Note: the PDK is modified. The flow below ran on IHP SG13G2 with a modified .lib file, in which the cells' delays, pin capacitances and power were randomly rescaled. The results are therefore not those of the original IHP SG13G2. The other PDK files (.lef, .gds, wire RC) are unchanged.

**config.mk**
```make
export PLATFORM = ihp-sg13g2
export DESIGN_NAME = sram_rr_arbiter
export DESIGN_NICKNAME = d
export VERILOG_FILES = /design/src/rtl/sram_arb_pkg.sv /design/src/rtl/sram_rsp_tracker.sv /design/src/rtl/sram_rr_arbiter.sv
export SDC_FILE = /design/constraint.sdc
export NUM_CORES = 1
export LEC_CHECK = 0
export BUFFER_PORTS_ARGS = -buffer_cell sg13g2_buf_2
export CAP_MARGIN = 10
export CORE_UTILIZATION = 31
export DETAILED_ROUTE_END_ITERATION = 16
export HOLD_SLACK_MARGIN = 0.06
export LIB_FILES = /design/modified/sg13g2_stdcell_typ_1p20V_25C.lib
export PLACE_DENSITY = 0.84
export SKIP_LAST_GASP = 1
export SYNTH_ARGS = -nofsm -noshare
export SYNTH_HDL_FRONTEND = slang
export SYNTH_SLANG_ARGS = --single-unit
export TNS_END_PERCENT = 20
```
**constraint.sdc**
```tcl
create_clock -name clk_i -period 0.9 [get_ports clk_i]
set_input_delay 0.045 -clock clk_i [delete_from_list [all_inputs] [get_ports clk_i]]
set_output_delay 0.045 -clock clk_i [all_outputs]
set_load 0.01 [all_outputs]
```
**src/rtl/sram_arb_pkg.sv**
```systemverilog
// rtl/sram_arb_pkg.sv - shared types and helpers for the SRAM round-robin arbiter
// Contents:
//   clog2_min1  - index width for n items, never below 1 bit
//   MAX_REQ     - largest requester count the response tag can name
//   IDX_WIDTH   - requester tag width carried through the response tracker
//   rsp_entry_t - one in-flight access: {valid, idx}
package sram_arb_pkg;

  function automatic int unsigned clog2_min1(input int unsigned n);
    return (n > 1) ? $clog2(n) : 1;
  endfunction

  localparam int unsigned MAX_REQ   = 16;
  localparam int unsigned IDX_WIDTH = clog2_min1(MAX_REQ);

  // The tag is sized for MAX_REQ; tags are zero-extended requester indices,
  // so bits above clog2(NUM_REQ) are constant zero in any instance.
  typedef struct packed {
    logic                 valid;
    logic [IDX_WIDTH-1:0] idx;
  } rsp_entry_t;

endpackage

```
**src/rtl/sram_rsp_tracker.sv**
```systemverilog
// rtl/sram_rsp_tracker.sv - LATENCY-deep tag pipeline returning responses to their owner
// Ports:
//   clk_i, rst_ni  - clock, asynchronous active-low reset
//   push_valid_i   - an access was granted this cycle
//   push_idx_i     - requester index owning that access
//   rvalid_o       - one-hot response valid, LATENCY cycles after the push
module sram_rsp_tracker
  import sram_arb_pkg::*;
#(
  parameter int unsigned NUM_REQ = 2,
  parameter int unsigned LATENCY = 1
) (
  input  logic                 clk_i,
  input  logic                 rst_ni,
  input  logic                 push_valid_i,
  input  logic [IDX_WIDTH-1:0] push_idx_i,
  output logic [NUM_REQ-1:0]   rvalid_o
);

  rsp_entry_t pipe_q [LATENCY];

  // Idle cycles push valid=0 so every slot tracks exactly one macro cycle.
  always_ff @(posedge clk_i or negedge rst_ni) begin
    if (!rst_ni) begin
      for (int i = 0; i < LATENCY; i++) begin
        pipe_q[i] <= '0;
      end
    end else begin
      pipe_q[0].valid <= push_valid_i;
      pipe_q[0].idx   <= push_idx_i;
      for (int i = 1; i < LATENCY; i++) begin
        pipe_q[i] <= pipe_q[i-1];
      end
    end
  end

  always_comb begin
    rvalid_o = '0;
    for (int i = 0; i < NUM_REQ; i++) begin
      if (pipe_q[LATENCY-1].valid && (pipe_q[LATENCY-1].idx == IDX_WIDTH'(i))) begin
        rvalid_o[i] = 1'b1;
      end
    end
  end

endmodule

```
**src/rtl/sram_rr_arbiter.sv**
```systemverilog
// rtl/sram_rr_arbiter.sv - round-robin sharing of one single-port SRAM macro
// Ports:
//   clk_i, rst_ni        - clock (shared with macro), asynchronous active-low reset
//   req_i, gnt_o         - per-requester request / one-hot grant (combinational)
//   addr_i, we_i         - per-requester word address and write enable
//   wdata_i, strb_i      - per-requester write data and byte enables
//   rvalid_o, rdata_o    - per-requester response valid and broadcast read data
//   mem_csb_o, mem_web_o - macro chip select / write enable, active low
//   mem_wmask_o          - macro byte mask
//   mem_addr_o           - macro address
//   mem_din_o, mem_dout_i - macro write / read data
module sram_rr_arbiter
  import sram_arb_pkg::*;
#(
  parameter int unsigned NUM_REQ    = 2,
  parameter int unsigned ADDR_WIDTH = 8,
  parameter int unsigned DATA_WIDTH = 32,
  parameter int unsigned LATENCY    = 1
) (
  input  logic                             clk_i,
  input  logic                             rst_ni,
  input  logic [NUM_REQ-1:0]               req_i,
  output logic [NUM_REQ-1:0]               gnt_o,
  input  logic [NUM_REQ*ADDR_WIDTH-1:0]    addr_i,
  input  logic [NUM_REQ-1:0]               we_i,
  input  logic [NUM_REQ*DATA_WIDTH-1:0]    wdata_i,
  input  logic [NUM_REQ*DATA_WIDTH/8-1:0]  strb_i,
  output logic [NUM_REQ-1:0]               rvalid_o,
  output logic [NUM_REQ*DATA_WIDTH-1:0]    rdata_o,
  output logic                             mem_csb_o,
  output logic                             mem_web_o,
  output logic [DATA_WIDTH/8-1:0]          mem_wmask_o,
  output logic [ADDR_WIDTH-1:0]            mem_addr_o,
  output logic [DATA_WIDTH-1:0]            mem_din_o,
  input  logic [DATA_WIDTH-1:0]            mem_dout_i
);

  localparam int unsigned RR_W   = clog2_min1(NUM_REQ);
  localparam int unsigned CAND_W = RR_W + 1;
  localparam int unsigned STRB_W = DATA_WIDTH / 8;

  logic [RR_W-1:0]   rr_q, rr_d;
  logic [RR_W-1:0]   winner;
  logic [CAND_W-1:0] cand;
  logic              found;
  logic              grant;

  // Search from rr_q upward with wrap. rr_q < NUM_REQ and offset < NUM_REQ,
  // so a single conditional subtract replaces the modulo.
  always_comb begin
    found  = 1'b0;
    winner = '0;
    cand   = '0;
    for (int off = 0; off < NUM_REQ; off++) begin
      cand = {1'b0, rr_q} + CAND_W'(off);
      if (cand >= CAND_W'(NUM_REQ)) begin
        cand = cand - CAND_W'(NUM_REQ);
      end
      if (!found && req_i[cand[RR_W-1:0]]) begin
        found  = 1'b1;
        winner = cand[RR_W-1:0];
      end
    end
  end

  // Requests are ignored while reset is held so nothing reaches the macro.
  assign grant = found & rst_ni;

  always_comb begin
    rr_d = rr_q;
    if (grant) begin
      rr_d = (winner == RR_W'(NUM_REQ - 1)) ? '0 : winner + RR_W'(1);
    end
  end

  always_ff @(posedge clk_i or negedge rst_ni) begin
    if (!rst_ni) begin
      rr_q <= '0;
    end else begin
      rr_q <= rr_d;
    end
  end

  always_comb begin
    gnt_o       = '0;
    mem_csb_o   = 1'b1;
    mem_web_o   = 1'b1;
    mem_wmask_o = '0;
    mem_addr_o  = '0;
    mem_din_o   = '0;
    if (grant) begin
      gnt_o[winner] = 1'b1;
      mem_csb_o     = 1'b0;
      mem_web_o     = ~we_i[winner];
      mem_wmask_o   = strb_i[winner*STRB_W +: STRB_W];
      mem_addr_o    = addr_i[winner*ADDR_WIDTH +: ADDR_WIDTH];
      mem_din_o     = wdata_i[winner*DATA_WIDTH +: DATA_WIDTH];
    end
  end

  sram_rsp_tracker #(
    .NUM_REQ (NUM_REQ),
    .LATENCY (LATENCY)
  ) u_rsp_tracker (
    .clk_i        (clk_i),
    .rst_ni       (rst_ni),
    .push_valid_i (grant),
    .push_idx_i   (IDX_WIDTH'(winner)),
    .rvalid_o     (rvalid_o)
  );

  assign rdata_o = {NUM_REQ{mem_dout_i}};

endmodule

```
**ihp-sg13g2_excerpts/config.mk**
```make
# Excerpt of ihp-sg13g2/config.mk
# The design's config.mk overrides what is set with ?=.
export DONT_USE_CELLS += \
sg13g2_lgcp_1 \
sg13g2_sighold \
sg13g2_slgcp_1 \
sg13g2_dfrbp_2
export IO_PLACER_V ?= Metal2
export IO_PLACER_H ?= Metal3
export MIN_ROUTING_LAYER    ?= Metal2
export MAX_ROUTING_LAYER    ?= Metal5
```
**ihp-sg13g2_excerpts/tech.lef**
```lef
# Excerpt of ihp-sg13g2/lef/sg13g2_tech.lef
LAYER Metal1
  TYPE ROUTING ;
  DIRECTION HORIZONTAL ;
  PITCH 0.42 ;
  WIDTH 0.16 ;
END Metal1
LAYER Metal2
  TYPE ROUTING ;
  DIRECTION VERTICAL ;
  PITCH 0.48 ;
  WIDTH 0.20 ;
END Metal2
LAYER Metal3
  TYPE ROUTING ;
  DIRECTION HORIZONTAL ;
  PITCH 0.42 ;
  WIDTH 0.20 ;
END Metal3
LAYER Metal4
  TYPE ROUTING ;
  DIRECTION VERTICAL ;
  PITCH 0.48 ;
  WIDTH 0.20 ;
END Metal4
LAYER Metal5
  TYPE ROUTING ;
  DIRECTION HORIZONTAL ;
  PITCH 0.42 ;
  WIDTH 0.20 ;
END Metal5
# Excerpt of ihp-sg13g2/lef/sg13g2_stdcell.lef
SITE CoreSite
  CLASS CORE ;
  SIZE 0.48 BY 3.78 ;
END CoreSite
```
**ihp-sg13g2_excerpts/setRC.tcl**
```tcl
# Excerpt of ihp-sg13g2/setRC.tcl
# kohm/um and pF/um, for estimates until the routed wires are extracted.
set_layer_rc -layer Metal2 -resistance 2.53519E-03 -capacitance 1.69121E-04
set_layer_rc -layer Metal3 -resistance 1.54329E-03 -capacitance 1.82832E-04
set_layer_rc -layer Metal4 -resistance 6.31424E-04 -capacitance 1.66454E-04
set_layer_rc -layer Metal5 -resistance 6.84051E-04 -capacitance 8.57431E-05
set_wire_rc -signal -resistance 2.07259E-03 -capacitance 1.73072E-04
set_wire_rc -clock -resistance 2.48603E-03 -capacitance 1.44812E-04
```
**ihp-sg13g2_excerpts/modified/cells.lib**
```liberty
/* Modified .lib (not the original IHP SG13G2 values) */
/* An excerpt, not the whole library; the values are the modified ones that the flow read. It holds,
   for a selection of cell families, the type with the most instances after synthesis of the first
   run. It also covers part of the worst setup path after synthesis of the first run. Delay tables
   are given for some arcs of that path, cut to the rows and columns near its slews and loads.
   Further tables are examples, with their first few index points only. Other cells, attributes and
   tables are omitted. */
/* /design/modified/sg13g2_stdcell_typ_1p20V_25C.lib (modified) */
library (sg13g2_stdcell_typ_1p20V_25C) {
  delay_model : table_lookup;
  capacitive_load_unit (1,pf);
  leakage_power_unit : "1pW";
  time_unit : "1ns";
  voltage_unit : "1V";
  input_threshold_pct_fall : 50;
  input_threshold_pct_rise : 50;
  nom_voltage : 1.2;
  output_threshold_pct_fall : 50;
  output_threshold_pct_rise : 50;
  slew_lower_threshold_pct_fall : 20;
  slew_lower_threshold_pct_rise : 20;
  slew_upper_threshold_pct_fall : 80;
  slew_upper_threshold_pct_rise : 80;
  power_lut_template (POWER_7x7ds1) {
    variable_1 : input_transition_time;
    variable_2 : total_output_net_capacitance;
  }
  lu_table_template (TIMING_DELAY_7x7ds1) {
    variable_1 : input_net_transition;
    variable_2 : total_output_net_capacitance;
  }
  cell (sg13g2_a22oi_1) {
    area : 10.8486;
    cell_leakage_power : 183.302;
    pin (Y) {
      direction : "output";
      function : "!((A1*A2)+(B1*B2))";
      timing () {
        related_pin : "A1";
        timing_sense : negative_unate;
        timing_type : combinational;
        cell_rise (TIMING_DELAY_7x7ds1) {
          index_1 ("0.0186, 0.0966, 0.174");
          index_2 ("0.001, 0.0234, 0.039");
          values ( \
            "0.045964, 0.157717, 0.23438", \
            "0.0697238, 0.186028, 0.263007", \
            "0.0838529, 0.209592, 0.28726" \
          );
        }
      }
    }
    pin (A1) {
      direction : "input";
      capacitance : 0.00307257;
      rise_capacitance : 0.00304976;
      fall_capacitance : 0.00309538;
    }
    pin (A2) {
      direction : "input";
      capacitance : 0.00306473;
      rise_capacitance : 0.00311559;
      fall_capacitance : 0.00301389;
    }
    pin (B1) {
      direction : "input";
      capacitance : 0.00300749;
      rise_capacitance : 0.0031433;
      fall_capacitance : 0.00287169;
    }
    pin (B2) {
      direction : "input";
      capacitance : 0.00298524;
      rise_capacitance : 0.003048;
      fall_capacitance : 0.00292248;
    }
  }
  cell (sg13g2_and2_1) {
    area : 9.072;
    cell_leakage_power : 170.636;
    pin (X) {
      direction : "output";
      function : "(A*B)";
      timing () {
        related_pin : "A";
        timing_sense : positive_unate;
        timing_type : combinational;
        cell_rise (TIMING_DELAY_7x7ds1) {
          index_1 ("0.0186, 0.0966, 0.174");
          index_2 ("0.001, 0.0234");
          values ( \
            "0.0815459, 0.166151", \
            "0.121139, 0.206941", \
            "0.147122, 0.23394" \
          );
        }
      }
    }
    pin (A) {
      direction : "input";
      capacitance : 0.00203405;
      rise_capacitance : 0.0020355;
      fall_capacitance : 0.00203259;
    }
    pin (B) {
      direction : "input";
      capacitance : 0.0020289;
      rise_capacitance : 0.0020716;
      fall_capacitance : 0.00198619;
    }
  }
  cell (sg13g2_buf_1) {
    area : 7.2576;
    cell_leakage_power : 141.206;
    pin (X) {
      direction : "output";
      function : "A";
      internal_power () {
        related_pin : "A";
        rise_power (POWER_7x7ds1) {
          index_1 ("0.0186, 0.0966");
          index_2 ("0.001, 0.0234");
          values ( \
            "0.00354294, 0.00379714", \
            "0.00337469, 0.00358305" \
          );
        }
      }
    }
    pin (A) {
      direction : "input";
      capacitance : 0.00158437;
      rise_capacitance : 0.00160491;
      fall_capacitance : 0.00156383;
    }
  }
  cell (sg13g2_buf_2) {
    area : 9.072;
    pin (X) {
      direction : "output";
      function : "A";
      timing () {
        related_pin : "A";
        timing_sense : positive_unate;
        timing_type : combinational;
        cell_fall (TIMING_DELAY_7x7ds1) {
          index_1 ("0.0966, 0.174");
          index_2 ("0.001, 0.0468, 0.078");
          values ( \
            "0.103168, 0.169758, 0.207094", \
            "0.128453, 0.197061, 0.23456" \
          );
        }
      }
    }
    pin (A) {
      direction : "input";
      capacitance : 0.00183348;
      rise_capacitance : 0.0018641;
      fall_capacitance : 0.00180286;
    }
  }
  cell (sg13g2_dfrbpq_1) {
    area : 48.9888;
    cell_leakage_power : 423.728;
    pin (Q) {
      direction : "output";
      function : "IQ";
      timing () {
        related_pin : "CLK";
        timing_sense : non_unate;
        timing_type : rising_edge;
        cell_rise (TIMING_DELAY_7x7ds1) {
          index_1 ("0.0186, 0.0966");
          index_2 ("0.001, 0.0234");
          values ( \
            "0.176633, 0.250358", \
            "0.219088, 0.293463" \
          );
        }
      }
    }
    pin (CLK) {
      direction : "input";
      capacitance : 0.00210496;
      rise_capacitance : 0.00225671;
      fall_capacitance : 0.00192791;
    }
    pin (D) {
      direction : "input";
      capacitance : 0.00107891;
      rise_capacitance : 0.00107124;
      fall_capacitance : 0.00108659;
    }
    pin (RESET_B) {
      direction : "input";
      capacitance : 0.00386586;
      rise_capacitance : 0.00387341;
      fall_capacitance : 0.00385957;
    }
    ff (IQ,IQN) {
      clear : "RESET_B'";
      clocked_on : "CLK";
      next_state : "D";
    }
  }
  cell (sg13g2_inv_1) {
    area : 5.4432;
    cell_leakage_power : 90.0946;
    pin (Y) {
      direction : "output";
      function : "!(A)";
      timing () {
        related_pin : "A";
        timing_sense : negative_unate;
        timing_type : combinational;
        cell_rise (TIMING_DELAY_7x7ds1) {
          index_1 ("0.0186, 0.0966, 0.174");
          index_2 ("0.001, 0.0234");
          values ( \
            "0.0298188, 0.123101", \
            "0.0577584, 0.1847", \
            "0.071716, 0.233493" \
          );
        }
      }
    }
    pin (A) {
      direction : "input";
      capacitance : 0.00237998;
      rise_capacitance : 0.00242294;
      fall_capacitance : 0.00233704;
    }
  }
  cell (sg13g2_nand2_2) {
    area : 10.8864;
    pin (Y) {
      direction : "output";
      function : "!(A*B)";
      timing () {
        related_pin : "B";
        timing_sense : negative_unate;
        timing_type : combinational;
        cell_fall (TIMING_DELAY_7x7ds1) {
          index_1 ("0.0186, 0.0966");
          index_2 ("0.001, 0.0468, 0.078");
          values ( \
            "0.0472911, 0.187791, 0.281545", \
            "0.0808713, 0.239916, 0.334679" \
          );
        }
      }
    }
    pin (A) {
      direction : "input";
      capacitance : 0.00570345;
      rise_capacitance : 0.0057979;
      fall_capacitance : 0.00560901;
    }
    pin (B) {
      direction : "input";
      capacitance : 0.00582739;
      rise_capacitance : 0.00607136;
      fall_capacitance : 0.00558343;
    }
  }
  cell (sg13g2_nand2b_1) {
    area : 9.072;
    pin (Y) {
      direction : "output";
      function : "!(!A_N*B)";
      timing () {
        related_pin : "A_N";
        timing_sense : positive_unate;
        timing_type : combinational;
        cell_rise (TIMING_DELAY_7x7ds1) {
          index_1 ("0.0186, 0.0966, 0.174");
          index_2 ("0.001, 0.0234");
          values ( \
            "0.0734468, 0.165764", \
            "0.120472, 0.213594", \
            "0.15013, 0.244103" \
          );
        }
      }
    }
    pin (A_N) {
      direction : "input";
      capacitance : 0.00228702;
      rise_capacitance : 0.00231754;
      fall_capacitance : 0.00225651;
    }
    pin (B) {
      direction : "input";
      capacitance : 0.00308588;
      rise_capacitance : 0.00320658;
      fall_capacitance : 0.00296518;
    }
  }
  cell (sg13g2_nand4_1) {
    area : 10.8864;
    cell_leakage_power : 105.308;
    pin (Y) {
      direction : "output";
      function : "!(A*B*C*D)";
      internal_power () {
        related_pin : "D";
        rise_power (POWER_7x7ds1) {
          index_1 ("0.0186, 0.0966, 0.174");
          index_2 ("0.001, 0.0234");
          values ( \
            "0.00147679, 0.00145307", \
            "0.00134886, 0.00140043", \
            "0.00136317, 0.00136521" \
          );
        }
      }
    }
    pin (A) {
      direction : "input";
      capacitance : 0.00292845;
      rise_capacitance : 0.00296052;
      fall_capacitance : 0.00289637;
    }
    pin (B) {
      direction : "input";
      capacitance : 0.00307055;
      rise_capacitance : 0.00316912;
      fall_capacitance : 0.00297196;
    }
    pin (C) {
      direction : "input";
      capacitance : 0.00308965;
      rise_capacitance : 0.00320119;
      fall_capacitance : 0.00297811;
    }
    pin (D) {
      direction : "input";
      capacitance : 0.00305933;
      rise_capacitance : 0.0031837;
      fall_capacitance : 0.00293497;
    }
  }
  cell (sg13g2_nor2b_1) {
    area : 9.072;
    cell_leakage_power : 110.719;
    pin (Y) {
      direction : "output";
      function : "!(A+!B_N)";
      timing () {
        related_pin : "A";
        timing_sense : negative_unate;
        timing_type : combinational;
        cell_rise (TIMING_DELAY_7x7ds1) {
          index_1 ("0.0186, 0.0966");
          index_2 ("0.001, 0.0234, 0.039");
          values ( \
            "0.0314366, 0.149598, 0.229848", \
            "0.0518461, 0.18099, 0.261342" \
          );
        }
      }
    }
    pin (A) {
      direction : "input";
      capacitance : 0.0019295;
      rise_capacitance : 0.00197827;
      fall_capacitance : 0.00188072;
    }
    pin (B_N) {
      direction : "input";
      capacitance : 0.00149551;
      rise_capacitance : 0.00151545;
      fall_capacitance : 0.00147559;
    }
  }
  cell (sg13g2_o21ai_1) {
    area : 9.072;
    cell_leakage_power : 103.845;
    pin (Y) {
      direction : "output";
      function : "!((A1+A2)*B1)";
      timing () {
        related_pin : "A1";
        timing_sense : negative_unate;
        timing_type : combinational;
        cell_rise (TIMING_DELAY_7x7ds1) {
          index_1 ("0.0186, 0.0966, 0.174");
          index_2 ("0.001, 0.0234");
          values ( \
            "0.0868939, 0.290715", \
            "0.123953, 0.332842", \
            "0.148049, 0.368895" \
          );
        }
      }
      internal_power () {
        related_pin : "B1";
        rise_power (POWER_7x7ds1) {
          index_1 ("0.0186, 0.0966, 0.174");
          index_2 ("0.001, 0.0234");
          values ( \
            "0.0014327, 0.00186716", \
            "0.00130295, 0.00166749", \
            "0.00142839, 0.00154511" \
          );
        }
      }
    }
    pin (A1) {
      direction : "input";
      capacitance : 0.00262981;
      rise_capacitance : 0.00270206;
      fall_capacitance : 0.00255756;
    }
    pin (A2) {
      direction : "input";
      capacitance : 0.00260567;
      rise_capacitance : 0.00275148;
      fall_capacitance : 0.00245985;
    }
    pin (B1) {
      direction : "input";
      capacitance : 0.00250351;
      rise_capacitance : 0.0025737;
      fall_capacitance : 0.00243332;
    }
  }
}
```
Results with the modified .lib:
### Word level (Yosys, flattened, before mapping)

Index checks and enable logic that the tools add are counted.

| word-level totals | value |
|---|---|
| register bits | 3 |
| input port bits | 126 |
| output and inout bits | 114 |

| operators by class | value |
|---|---|
| add/sub/neg operators | 4 |
| order comparisons | 6 |
| shifts and indexed selects | 3 |
| muxes and demuxes | 23 |
| bitwise gates (word level) | 2 |
| reduce and logical (&&, ||, !) cells | 6 |

Operator list:

| operator | number |
|---|---|
| 64-bit by 7-bit variable part select with 32-bit output | 1 |
| 32-bit two-way mux | 1 |
| 1-bit two-way mux | 18 |
| 16-bit by 5-bit variable part select with 8-bit output | 1 |
| 8-bit two-way mux | 1 |
| 8-bit by 4-bit variable part select with 4-bit output | 1 |
| 1-bit by 2-bit less-than comparator with 1-bit output (second input constant) | 3 |
| 1-bit logical AND | 4 |
| 4-bit zero test | 1 |
| 4-bit two-way mux | 1 |
| 1-bit by 1-bit adder with 2-bit output (second input constant) | 1 |
| 1-bit by 2-bit greater-or-equal comparator with 1-bit output (second input constant) | 1 |
| 2-bit greater-or-equal comparator (second input constant) | 1 |
| 2-bit two-way mux | 1 |
| 1-bit subtractor (second input constant) | 2 |
| 1-bit adder (second input constant) | 1 |
| 1-bit AND | 1 |
| 1-bit demux with 1-bit select | 1 |
| 1-bit greater-or-equal comparator (second input constant) | 1 |
| 1-bit zero test | 1 |
| 1-bit NOT | 1 |

### Logic depth before layout (Yosys ltp)

Gate-level depths: netlist of the first run.

| logic depth | value |
|---|---|
| word-level depth | 13 |
| mapped depth | 5 |

### Hierarchy

From an unflattened synthesis of the first run, not the netlist that was laid out.

| unflattened totals | value |
|---|---|
| cell total of the unflattened synthesis | 246 |
| area, all modules | 2351.4 um^2 |

By module, submodules not included:

| module | times used | cells each | area an instance (um^2) | sequential area each (um^2) |
|---|---|---|---|---|
| sram_rr_arbiter | 1 | 237 | 2059.3 | 49.0 |
| sram_rsp_tracker | 1 | 9 | 292.1 | 244.9 |

### Worst setup path after synthesis of the first run

No wires, ideal clock.

| timing | value |
|---|---|
| path kind | reg2out |
| from | register rr_q |
| to | output port mem_addr_o[0] |
| data arrival time | 791 ps |
| path slack | 64 ps |
| stages on the path, launching flop included | 5 |
| buffers on the path | 1 |
| cell sequence | dfrbpq_1 nand2b_1 nand2_2 buf_2 o21ai_1 |

| between the ends | value |
|---|---|
| word-level cells in the longest chain between the ends | 10 |
| elaborated cells between the ends (all ways) | 20 |
| those cells by class | 3 x add/sub; 2 x order compare; 1 x shift; 11 x mux; 1 x bitwise; 2 x reduce/logical |

RTL lines:

| item | RTL line | RTL |
|---|---|---|
| start, declared | sram_rr_arbiter.sv:42 | `logic [RR_W-1:0] rr_q, rr_d;` |
| start signal, assigned | sram_rr_arbiter.sv:80 | `rr_q <= rr_d;` |
| 1-bit by 2-bit greater-or-equal comparator with 1-bit output / 1-bit subtractor (equally long branches) | sram_rr_arbiter.sv:56, sram_rr_arbiter.sv:57 |  |
| 1-bit two-way mux | sram_rr_arbiter.sv:56 | `if (cand >= CAND_W'(NUM_REQ)) begin` |
| 1-bit two-way mux (not written as such) (2 in series) | sram_rr_arbiter.sv:59 | `if (!found && req_i[cand[RR_W-1:0]]) begin` |
| 1-bit two-way mux | sram_rr_arbiter.sv:59 |  |
| 1-bit zero test | sram_rr_arbiter.sv:59 |  |
| 1-bit logical AND | sram_rr_arbiter.sv:59 |  |
| 1-bit two-way mux | sram_rr_arbiter.sv:59 |  |
| 16-bit by 5-bit variable part select with 8-bit output / 1-bit AND (equally long branches) | sram_rr_arbiter.sv:96, sram_rr_arbiter.sv:67 |  |
| 8-bit two-way mux (*) | sram_rr_arbiter.sv:91 | `if (grant) begin` |
| end, declared | sram_rr_arbiter.sv:33 | `output logic [ADDR_WIDTH-1:0] mem_addr_o,` |

Mark *: on every way between the ends. The rest lies on a longest branch, timed or not. The select of a mux whose other input is x is not followed.

### Worst setup path after layout of the first run

| timing | value |
|---|---|
| from | register rr_q |
| to | output port mem_din_o[19] |

| between the ends | value |
|---|---|
| word-level cells in the longest chain between the ends | 10 |
| elaborated cells between the ends (all ways) | 20 |
| those cells by class | 3 x add/sub; 2 x order compare; 1 x shift; 11 x mux; 1 x bitwise; 2 x reduce/logical |

RTL lines:

| item | RTL line | RTL |
|---|---|---|
| 1-bit by 2-bit greater-or-equal comparator with 1-bit output / 1-bit subtractor (equally long branches) | sram_rr_arbiter.sv:56, sram_rr_arbiter.sv:57 |  |
| 1-bit two-way mux | sram_rr_arbiter.sv:56 |  |
| 1-bit two-way mux (not written as such) (2 in series) | sram_rr_arbiter.sv:59 |  |
| 1-bit two-way mux | sram_rr_arbiter.sv:59 |  |
| 1-bit zero test | sram_rr_arbiter.sv:59 |  |
| 1-bit logical AND | sram_rr_arbiter.sv:59 |  |
| 1-bit two-way mux | sram_rr_arbiter.sv:59 |  |
| 64-bit by 7-bit variable part select with 32-bit output / 1-bit AND (equally long branches) | sram_rr_arbiter.sv:97, sram_rr_arbiter.sv:67 |  |
| 32-bit two-way mux (*) | sram_rr_arbiter.sv:91 |  |
| end, declared | sram_rr_arbiter.sv:34 | `output logic [DATA_WIDTH-1:0] mem_din_o,` |

Marked as above.

### The excerpt's cells in the synthesized netlist of the first run

Cells by type:

| cell type | number | area of all instances (um^2) |
|---|---|---|
| buf_1 | 76 | 551.6 |
| o21ai_1 | 45 | 408.2 |
| nand4_1 | 44 | 479.0 |
| buf_2 | 11 | 99.8 |
| and2_1 | 6 | 54.4 |
| dfrbpq_1 | 3 | 147.0 |
| nand2_2 | 2 | 21.8 |
| nor2b_1 | 2 | 18.1 |
| inv_1 | 2 | 10.9 |
| a22oi_1 | 1 | 10.8 |
| nand2b_1 | 1 | 9.1 |
| other types (4) | 47 | 361.1 |
| all cells | 240 | 2171.8 |

### Slew, load and delay along the worst setup path after synthesis of the first run

No wires, ideal clock.

| launch | value |
|---|---|
| path kind | reg2out |
| launch clock arrival | 0.0000 ns |

Arc by arc:

| cell type | timing arc | edge in and out | input transition (ns) | fanout | output load (pF) | arc delay (ns) |
|---|---|---|---|---|---|---|
| dfrbpq_1 | CLK to Q | rise to rise | 0.0000 | 4 | 0.0140 | 0.2092 |
| nand2b_1 | A_N to Y | rise to rise | 0.0758 | 1 | 0.0061 | 0.1290 |
| nand2_2 | B to Y | rise to fall | 0.0549 | 9 | 0.0198 | 0.1240 |
| buf_2 | A to X | fall to fall | 0.1017 | 10 | 0.0256 | 0.1406 |
| o21ai_1 | A1 to Y | fall to rise | 0.0563 | 1 | 0.0100 | 0.1877 |

| at the end point | value |
|---|---|
| data arrival time | 0.7906 ns |
| required time | 0.8550 ns |
| path slack | 0.0644 ns |

Results with the modified .lib:
==> flow_metrics.env, run 1 <==
export IMPL_ys_seq_elements=3
export IMPL_total_power_uw=787.1
export IMPL_place_hpwl_um=7547
export IMPL_hold_violations=0
export IMPL_netlist_area_um2=2172
export IMPL_slew_viol_final=0
export IMPL_min_to="rdata_o[13]"
export IMPL_cts_htree_levels=1
export IMPL_grt_ovfl_total=0
export IMPL_leakage_uw=0.2445
export IMPL_fmax_mhz=900.1
export IMPL_drv_fanout=0
export IMPL_period_needed_ns=1.111
export IMPL_grt_pass1_vias=1876
export IMPL_ys_warn_count=1
export IMPL_clock_latency_ns=0.16
export IMPL_drive_above_1_share=0.4929
export IMPL_drc=0
export IMPL_worstHoldPathCells=0
export IMPL_clockBufferDepth=2
export IMPL_fin_worst_skew_ns=0.001270
export IMPL_dr_pass1_iters=4
export IMPL_maxCapViolations=0
export IMPL_hp_class="primary input to output port"
export IMPL_cts_buffers=3
export IMPL_die_w_um=118.7
export IMPL_rows=21
export IMPL_synth_nets=366
export IMPL_violations="setup timing"
export IMPL_postRouteAntennaNets=0
export IMPL_switching_share=0.4595
export IMPL_synth_area_leaders="buf_1, nand4_1, o21ai_1, nand2_1, dfrbpq_1"
export IMPL_timing_rr_end="u_rsp_tracker.pipe_q[0]"
export IMPL_start_kind="flop"
export IMPL_arrival_ns=1.07
export IMPL_avgSynthCellArea_um2=9.049
export IMPL_synth_compound_area_frac=0.1971
export IMPL_hold_start="mem_dout_i[13]"
export IMPL_vias=1886
export IMPL_power_switching_uw=361.7
export IMPL_cts_setup_buffers=0
export IMPL_rrSetupSlack_ns=0.06
export IMPL_wl_per_cell_um=24.36
export IMPL_synth_cell_types=15
export IMPL_synth_common_cells="buf_1, o21ai_1, nand2_1, nand4_1, buf_2"
export IMPL_fin_ws_ns=-0.2109
export IMPL_netlist_instances=240
export IMPL_muxShareOfSynthArea=0
export IMPL_pwr_share_seq=0.147
export IMPL_via_per_inst=5.343
export IMPL_p_per_area_nw_per_um2=231.5
export IMPL_synth_most_common_cell="buf_1"
export IMPL_slew_headroom=0.9320
export IMPL_cts_root_buffer="buf_4"
export IMPL_num_io_pins=240
export IMPL_synth_top_area_share=0.2540
export IMPL_rsz0062_at_grt="yes"
export IMPL_pwr_share_comb=0.712
export IMPL_ys_seq_area_frac=0.06767
export IMPL_internal_power_uw=425.2
export IMPL_antenna_found_initial=0
export IMPL_ir_worst_vdd_uv=2066
export IMPL_gp_congestion=0.5852
export IMPL_tightest_slew_ns=0.1706
export IMPL_nets=480
export IMPL_fp_dieArea_um2=14090
export IMPL_drtIter0Drc=79
export IMPL_cts_tree="built"
export IMPL_cp_required_ns=0.85
export IMPL_grt_max_degree=9
export IMPL_grt_pass1_wl_um=12520
export IMPL_synth_top_flop_cell="dfrbpq_1"
export IMPL_p_clk_frac=0.141
export IMPL_outcome="complete, but fails checks"
export IMPL_finalSetupViolCount=47
export IMPL_endpoint_kind="output port"
export IMPL_core_um2=6592
export IMPL_synth_xor_area_share=0
export IMPL_synth_top_area_cell="buf_1"
export IMPL_area_growth_synth_to_final_pct=56.56
export IMPL_worstReg2RegStart="rr_q"
export IMPL_antennaDiodeCount=0
export IMPL_post_route_period_util=1.234
export IMPL_cts_sinks=3
export IMPL_port_buffers=143
export IMPL_ff2ff_path_depth=5
export IMPL_routed_wl_um=8598
export IMPL_initial_core_util=0.3295
export IMPL_tap_cells=0
export IMPL_synth_comb_area_leader="simple AND/OR/NAND/NOR gates"
export IMPL_dp_slack_ns=-0.1578
export IMPL_clk_pin_slew_ns=0.03
export IMPL_grtUsageTotal=0.07750
export IMPL_crit_type="flop to output port"
export IMPL_worst_path_max_fanout=8
export IMPL_die_h_um=118.7
export IMPL_synthSimpleGateAreaFrac=0.4194
how the worst max path moves through the flow:
stage,from,end,slack [ns],cells past startpoint
final,rr_q,mem_din_o[19],-0.21,6
after global routing,rr_q,mem_din_o[22],-0.30,6
after CTS,rr_q,mem_din_o[23],-0.20,6
after detailed placement,rr_q,mem_din_o[22],-0.16,6
after global placement,rr_q,mem_din_o[1],-0.05,6
after floorplan,rr_q,mem_addr_o[0],0.06,4
routing by layer:
metal / wire [µm] / share of wire / vias to the layer above / GRT usage
Metal1: - / - / 999 / -
Metal2: 4936 / 0.57 / 846 / 0.2083
Metal3: 3527 / 0.41 / 41 / 0.1117
Metal4: 135 / 0.016 / 0 / 0.002359
Metal5: 0 / 0 / - / 0
registers in the layout (all words and copies together) (netlist names):
name                  cells
u_rsp_tracker.pipe_q      2
rr_q                      1
per-stage QoR:
stage,utilization,hold WS [ns],TNS (ns),std cells,instance area (µm²)
3_5_place_dp,0.4894,0.09005,-2.682,349,3226
2_1_floorplan,-,0.1546,0,240,2172
4_1_cts,0.5076,0.09005,-7.951,353,3346
5_1_grt,0.5158,0.09010,-11.64,353,3400
3_3_place_gp,0.4894,0.09005,-0.3889,349,3226
6_report,0.5158,0.09001,-7.783,353,3400
power groups by stage:
stage	registers, µW	clock network (µW)	logic, µW
2_1_floorplan	114	0	314
3_3_place_gp	113	0	496
3_5_place_dp	115	0	512
4_1_cts	115	115	537
5_1_grt	116	123	623
6_report	115	111	561
cells by family (layout without fill, tap and decap cells):
logic type | after synthesis | after routing
DFF | 3 | 3
and+or+nand+nor | 100 | 100
buffers and inverters | 90 | 203
AOI/OAI and AO/OA | 47 | 47
worst max-delay path: stages (launching register included):
cell      delay [ns]
dfrbpq_2        0.22
nand2b_1        0.13
nand2_2         0.08
buf_4           0.11
buf_2           0.10
o21ai_1         0.15
buf_2           0.13
cell type report:
type	count	area, µm²
repair buffers	197	1853
clock buffers	3	43.55
flip-flops and latches	3	148.8
multi-input cells	147	1339
clock inverters	1	5.443
inverters	2	10.89
fillers	435	3192
cell usage in the layout (no fill, tap or decap):
cell,count
a21oi_1,1
a22oi_1,1
and2_1,6
buf_1,29
buf_2,158
buf_4,6
buf_8,7
dfrbpq_1,2
dfrbpq_2,1
inv_1,3
nand2_1,44
nand2_2,2
nand2b_1,1
nand3_1,1
nand4_1,44
nor2b_1,2
o21ai_1,45
repair_timing:
item | 4_1_cts | 5_1_grt
pin swaps | 13 | 6
setup endpoints to repair | 47 | 48
hold buffers | 0 | 0
gates resized for setup | 12 | 6
(Power assumes the default switching activity.)
==> run 2, diff against run 1 <==
--- a/config.mk
+++ b/config.mk
@@ -7,6 +7,7 @@
 export LEC_CHECK = 0
 export BUFFER_PORTS_ARGS = -buffer_cell sg13g2_buf_2
 export CAP_MARGIN = 10
+export CORE_MARGIN = 24
 export CORE_UTILIZATION = 31
 export DETAILED_ROUTE_END_ITERATION = 16
 export HOLD_SLACK_MARGIN = 0.06
Results with the modified .lib:
==> run 2 against run 1 <==
Effect of this change: the run still ends with setup timing unresolved; non-clock buffer count increased by 3; via count increased by 1.6%; worst hold slack about the same; combinational power increased by 7.1%; critical path depth unchanged; global-route usage decreased by 0.70 points; register-to-register slack improved by 0.05 ns; clock-buffer cell count unchanged; sequential cell count unchanged; clock skew decreased by 0.0012 ns; largest power group unchanged.
==> flow_metrics.env, run 2 (synthesis gave the netlist of run 1 again) <==
export IMPL_antennaDiodeCount=0
export IMPL_cts_root_buffer="buf_4"
export IMPL_reg_top3="u_rsp_tracker.pipe_q: 2 flops, rr_q: 1 flops"
export IMPL_mostFrequentLayoutCell="buf_2"
export IMPL_worstSetupEndpoint="mem_din_o[15]"
export IMPL_post_route_period_util=1.249
export IMPL_num_io_pins=240
export IMPL_endpoint_kind="output port"
export IMPL_dp_slack_ns=-0.07417
export IMPL_worst_path_max_fanout=7
export IMPL_leakage_uw=0.2469
export IMPL_tightest_slew_ns=0.1489
export IMPL_place_hpwl_um=8340
export IMPL_timing_rr_end="u_rsp_tracker.pipe_q[0]"
export IMPL_vias=1917
export IMPL_regMostFlops="u_rsp_tracker.pipe_q"
export IMPL_grtUsageTotal=0.07052
export IMPL_outcome="complete, but fails checks"
export IMPL_arrival_ns=1.08
export IMPL_start_kind="flop"
export IMPL_drc=0
export IMPL_grt_pass1_vias=1984
export IMPL_tap_cells=0
export IMPL_cp_required_ns=0.85
export IMPL_nets=483
export IMPL_clockBufferDepth=2
export IMPL_slew_headroom=0.9406
export IMPL_fp_dieArea_um2=17340
export IMPL_drive_above_1_share=0.5112
export IMPL_cts_tree="built"
export IMPL_core_um2=6630
export IMPL_grt_max_degree=9
export IMPL_wl_metal3_um=4273
export IMPL_finalSetupViolCount=47
export IMPL_fin_worst_skew_ns=0.00002646
export IMPL_fmax_mhz=889.9
export IMPL_maxCapViolations=0
export IMPL_postRouteAntennaNets=0
export IMPL_hp_class="primary input to output port"
export IMPL_wl_per_cell_um=26.81
export IMPL_layout_common_cells="buf_2, o21ai_1, nand2_1, nand4_1, buf_1"
export IMPL_rsz0062_at_grt="yes"
export IMPL_slew_viol_final=0
export IMPL_ir_worst_vdd_uv=1832
export IMPL_routed_wl_um=9544
export IMPL_wl_metal4_um=124
export IMPL_drv_fanout=0
export IMPL_cts_sinks=3
export IMPL_hold_start="mem_dout_i[2]"
export IMPL_clock_latency_ns=0.16
export IMPL_via_per_inst=5.385
export IMPL_drtIter0Drc=120
export IMPL_hold_violations=0
export IMPL_ff2ff_path_depth=4
export IMPL_drt_metal2_wl_um=5146
export IMPL_initial_core_util=0.3276
export IMPL_period_needed_ns=1.124
export IMPL_area_growth_synth_to_final_pct=62.74
export IMPL_die_h_um=131.7
export IMPL_dr_pass1_iters=4
export IMPL_clk_pin_slew_ns=0.03
export IMPL_worstSetupStartpoint="rr_q"
export IMPL_gp_congestion=0.5928
export IMPL_crit_type="flop to output port"
export IMPL_cts_buffers=3
export IMPL_final_core_util=0.5331
export IMPL_fin_ws_ns=-0.2238
export IMPL_antenna_found_initial=0
export IMPL_port_buffers=143
export IMPL_rows=21
export IMPL_die_w_um=131.7
export IMPL_rrSetupSlack_ns=0.11
export IMPL_cts_htree_levels=1
export IMPL_grt_ovfl_total=0
export IMPL_violations="setup timing"
export IMPL_p_per_area_nw_per_um2=236.4
export IMPL_grt_pass1_wl_um=13780
export IMPL_worstReg2RegStart="rr_q"
export IMPL_largest_reg_flops=2
run 2: cell types whose count changed in the layout (fill, tap and decap cells not counted):
cell    delta
buf_1      -5
buf_8      +5
buf_2      +4
buf_4      -2
buf_16     +1
run 2: cell type report:
| cell class | instances | area, µm² |
|---|---|---|
| sequential | 3 | 148.8 |
| fill | 404 | 3095 |
| inverter | 2 | 10.89 |
| clock buffer | 3 | 43.55 |
| clock inverter | 1 | 5.443 |
| timing repair buffer | 200 | 1987 |
| multi-input combinational | 147 | 1339 |
run 2: metal layers:
layer,track usage,vias to the layer above,share of wire
Metal5,0,-,0
Metal4,0.001315,0,0.013
Metal3,0.1144,37,0.45
Metal2,0.1731,872,0.54
Metal1,-,1008,-
run 2: worst max-delay path, stage by stage (launching register included):
cell      delay, ns
dfrbpq_2       0.22
nand2b_1       0.12
nand2_2        0.10
buf_8          0.12
buf_8          0.08
o21ai_1        0.14
buf_2          0.14
run 2: power by group:
| group | total (µW) | internal [µW] | switching [µW] |
|---|---|---|---|
| registers | 114 | 109 | 5.36 |
| clock network | 120 | 76.7 | 43.5 |
| logic | 601 | 268 | 332 |
run 2: worst min-delay path by stage:
stage / end / slack (ns) / cells after the start
after detailed placement: rdata_o[2] / 0.09 / 0
after CTS: rdata_o[2] / 0.09 / 0
after floorplan: rr_q / 0.15 / 0
after global placement: rdata_o[2] / 0.09 / 0
final: rdata_o[2] / 0.09 / 0
after global routing: rdata_o[48] / 0.09 / 0
run 2: through the flow:
stage / cells / area [µm²] / TNS, ns / power (µW) / hold WS, ns
global placement: 351 / 3250 / -0.2897 / 619.6 / 0.09005
finish: 356 / 3534 / -7.934 / 835.7 / 0.09001
floorplan: 240 / 2172 / 0 / 427.5 / 0.1546
detailed placement: 351 / 3250 / -1.258 / 637.7 / 0.09005
CTS: 355 / 3417 / -7.751 / 796.8 / 0.09005
global route: 356 / 3534 / -11.34 / 916.9 / 0.09010
run 2: timing repair:
| item | 4_1_cts | 5_1_grt |
|---|---|---|
| resized for setup | 15 | 12 |
| setup endpoints to repair | 47 | 47 |
| setup buffers | 0 | 1 |
| gates cloned | 0 | 0 |
| pin swaps | 22 | 13 |
| hold buffers | 0 | 0 |
==> run 3, diff against run 2 <==
--- a/config.mk
+++ b/config.mk
@@ -7,12 +7,14 @@
 export LEC_CHECK = 0
 export BUFFER_PORTS_ARGS = -buffer_cell sg13g2_buf_2
 export CAP_MARGIN = 10
+export CELL_PAD_IN_SITES_DETAIL_PLACEMENT = 1
+export CELL_PAD_IN_SITES_GLOBAL_PLACEMENT = 2
 export CORE_MARGIN = 24
-export CORE_UTILIZATION = 31
+export CORE_UTILIZATION = 12
 export DETAILED_ROUTE_END_ITERATION = 16
 export HOLD_SLACK_MARGIN = 0.06
 export LIB_FILES = /design/modified/sg13g2_stdcell_typ_1p20V_25C.lib
-export PLACE_DENSITY = 0.84
+export PLACE_DENSITY_LB_ADDON = 0.1
 export SKIP_LAST_GASP = 1
 export SYNTH_ARGS = -nofsm -noshare
 export SYNTH_HDL_FRONTEND = slang
Results with the modified .lib:
==> run 3 against run 2 <==
Effect of this change: sequential share of layout area shrank 0.062 points; highest routed layer unchanged; core utilization down 33 points; global-route usage is 2.6 points lower; register-to-register slack worse by 0.05 ns; non-clock buffer count increased by 1; die area is 92% higher; clock power about the same; setup slack improved by 0.021 ns; worst hold slack unchanged; critical path type unchanged; the flow still finishes with violations (setup timing).
==> flow_metrics.env, run 3 (synthesis gave the netlist of run 1 again) <==
export IMPL_outcome="complete, but fails checks"
export IMPL_violations="setup timing"
export IMPL_drc=0
export IMPL_fp_dieArea_um2=33320
export IMPL_antennaDiodeCount=0
export IMPL_cp_cell_sequence="nand2b_1 -> nand2_2 -> buf_8 -> buf_8 -> o21ai_1 -> buf_2"
export IMPL_dp_slack_ns=-0.1183
export IMPL_postRouteAntennaNets=0
export IMPL_hold_violations=0
export IMPL_finalSetupViolCount=47
export IMPL_tightest_slew_ns=0.1702
export IMPL_grtUsageTotal=0.04411
export IMPL_grt_max_degree=9
export IMPL_arrival_ns=1.06
export IMPL_p_per_area_nw_per_um2=237.9
export IMPL_cts_sinks=3
export IMPL_stdcell_area_um2=3587
export IMPL_antenna_found_initial=0
export IMPL_clock_latency_ns=0.16
export IMPL_rows=34
export IMPL_cts_buffers=3
export IMPL_rsz0062_at_grt="yes"
export IMPL_mostFrequentLayoutCell="buf_2"
export IMPL_clockBufferDepth=2
export IMPL_cp_slowest_cell="dfrbpq_2"
export IMPL_via_per_inst=5.232
export IMPL_fin_ws_ns=-0.2031
export IMPL_grt_ovfl_total=0
export IMPL_cts_tree="built"
export IMPL_p_clk_frac=0.139
export IMPL_cts_root_buffer="buf_4"
export IMPL_crit_type="flop to output port"
export IMPL_layout_common_cells="buf_2, o21ai_1, nand2_1, nand4_1, buf_1"
export IMPL_period_needed_ns=1.103
export IMPL_internal_power_uw=465.4
export IMPL_die_h_um=182.5
export IMPL_fin_worst_skew_ns=0.001493
export IMPL_vias=1868
export IMPL_worst_path_max_fanout=8
export IMPL_nets=484
export IMPL_area_growth_synth_to_final_pct=65.16
export IMPL_leakage_uw=0.9186
export IMPL_dr_pass1_iters=4
export IMPL_tap_cells=0
export IMPL_initial_core_util=0.1257
export IMPL_fmax_mhz=906.5
export IMPL_drv_fanout=0
export IMPL_die_w_um=182.5
export IMPL_reg_top3="u_rsp_tracker.pipe_q: 2 flops, rr_q: 1 flops"
export IMPL_clk_pin_slew_ns=0.03
export IMPL_switching_share=0.4536
export IMPL_place_hpwl_um=10290
export IMPL_regMostFlops="u_rsp_tracker.pipe_q"
export IMPL_largest_reg_flops=2
export IMPL_slew_viol_final=0
export IMPL_cts_htree_levels=1
export IMPL_max_stage_delay_ns=0.22
export IMPL_pwr_share_seq=0.135
export IMPL_num_io_pins=240
export IMPL_slew_headroom=0.9321
export IMPL_routed_wl_um=11360
export IMPL_ir_worst_vdd_uv=1601
export IMPL_endpoint_kind="output port"
export IMPL_maxCapViolations=0
export IMPL_hp_class="primary input to output port"
export IMPL_drtIter0Drc=65
export IMPL_cpMostUsedCell="buf_8"
export IMPL_post_route_period_util=1.226
export IMPL_start_kind="flop"
export IMPL_drive_above_1_share=0.5210
export IMPL_pwr_share_comb=0.727
export IMPL_grt_pass1_wl_um=16390
export IMPL_gp_congestion=0.5469
export IMPL_wl_per_cell_um=31.83
export IMPL_core_um2=17270
export IMPL_cp_required_ns=0.85
export IMPL_instances_no_fill=357
export IMPL_power_switching_uw=387.2
export IMPL_postPlaceCellArea_um2=3266
export IMPL_grt_pass1_vias=2111
export IMPL_dp_cells=353
export IMPL_port_buffers=143
==> run 3: cell count changes in the layout (fill, tap and decap cells not counted), sizes merged <==
cell	delta
buf	+1
==> run 3: cell type report <==
cell class	instances	area, µm²
fill	1405	13690
timing repair buffer	201	2039
multi-input combinational	147	1339
sequential	3	148.8
clock buffer	3	43.55
inverter	2	10.89
clock inverter	1	5.443
==> run 3: layer usage <==
layer   up-vias  GRT usage  wire [µm]
Metal1     1008          -          -
Metal2      840     0.1089       6328
Metal3       20    0.07079       4996
Metal4        0  0.0009357         37
Metal5        -          0          0
==> run 3: power groups by stage <==
stage               clock network [µW]  registers, µW  logic (µW)
finish                             118            115         620
CTS                                122            115         617
global placement                     0            113         551
floorplan                            0            114         314
global route                       134            116         706
detailed placement                   0            114         551
==> run 3: repair_timing <==
item / in CTS / in global routing
setup buffers: 0 / 0
setup endpoints to repair: 47 / 48
pin swaps: 39 / 7
hold buffers: 0 / 0
gates resized for setup: 28 / 7
==> run 3: worst paths after layout <==
kind | startpoint | to | slack (ns) | depth (start not counted)
max | rr_q | mem_wmask_o[1] | -0.20 | 6
min | mem_dout_i[14] | rdata_o[14] | 0.09 | 0
max reg2reg | rr_q | u_rsp_tracker.pipe_q[0] | 0.06 | 5
min reg2reg | rr_q | rr_q | 0.39 | 3
max in group asynchronous | rst_ni | rr_q | 0.52 | 3
min in group asynchronous | rst_ni | u_rsp_tracker.pipe_q[4] | 0.27 | 2
==> run 3: critical path: cells and delay by family (launching register included) <==
family	cells	cell delay (ns)
AO/OA/AOI/OAI	1	0.11
AND/OR/NAND/NOR	2	0.23
buffers and inverters	3	0.34
flip-flops	1	0.22
==> run 3: through the flow <==
step / total power, µW / TNS [ns] / hold WS (ns) / util
finish: 853.5 / -8.563 / 0.09001 / 0.2077
CTS: 853.4 / -8.116 / 0.09005 / 0.2032
global route: 955.1 / -12.07 / 0.09010 / 0.2077
global placement: 663.8 / -2.135 / 0.09005 / 0.1891
floorplan: 427.5 / 0 / 0.1546 / -
detailed placement: 664.9 / -2.567 / 0.09005 / 0.1891
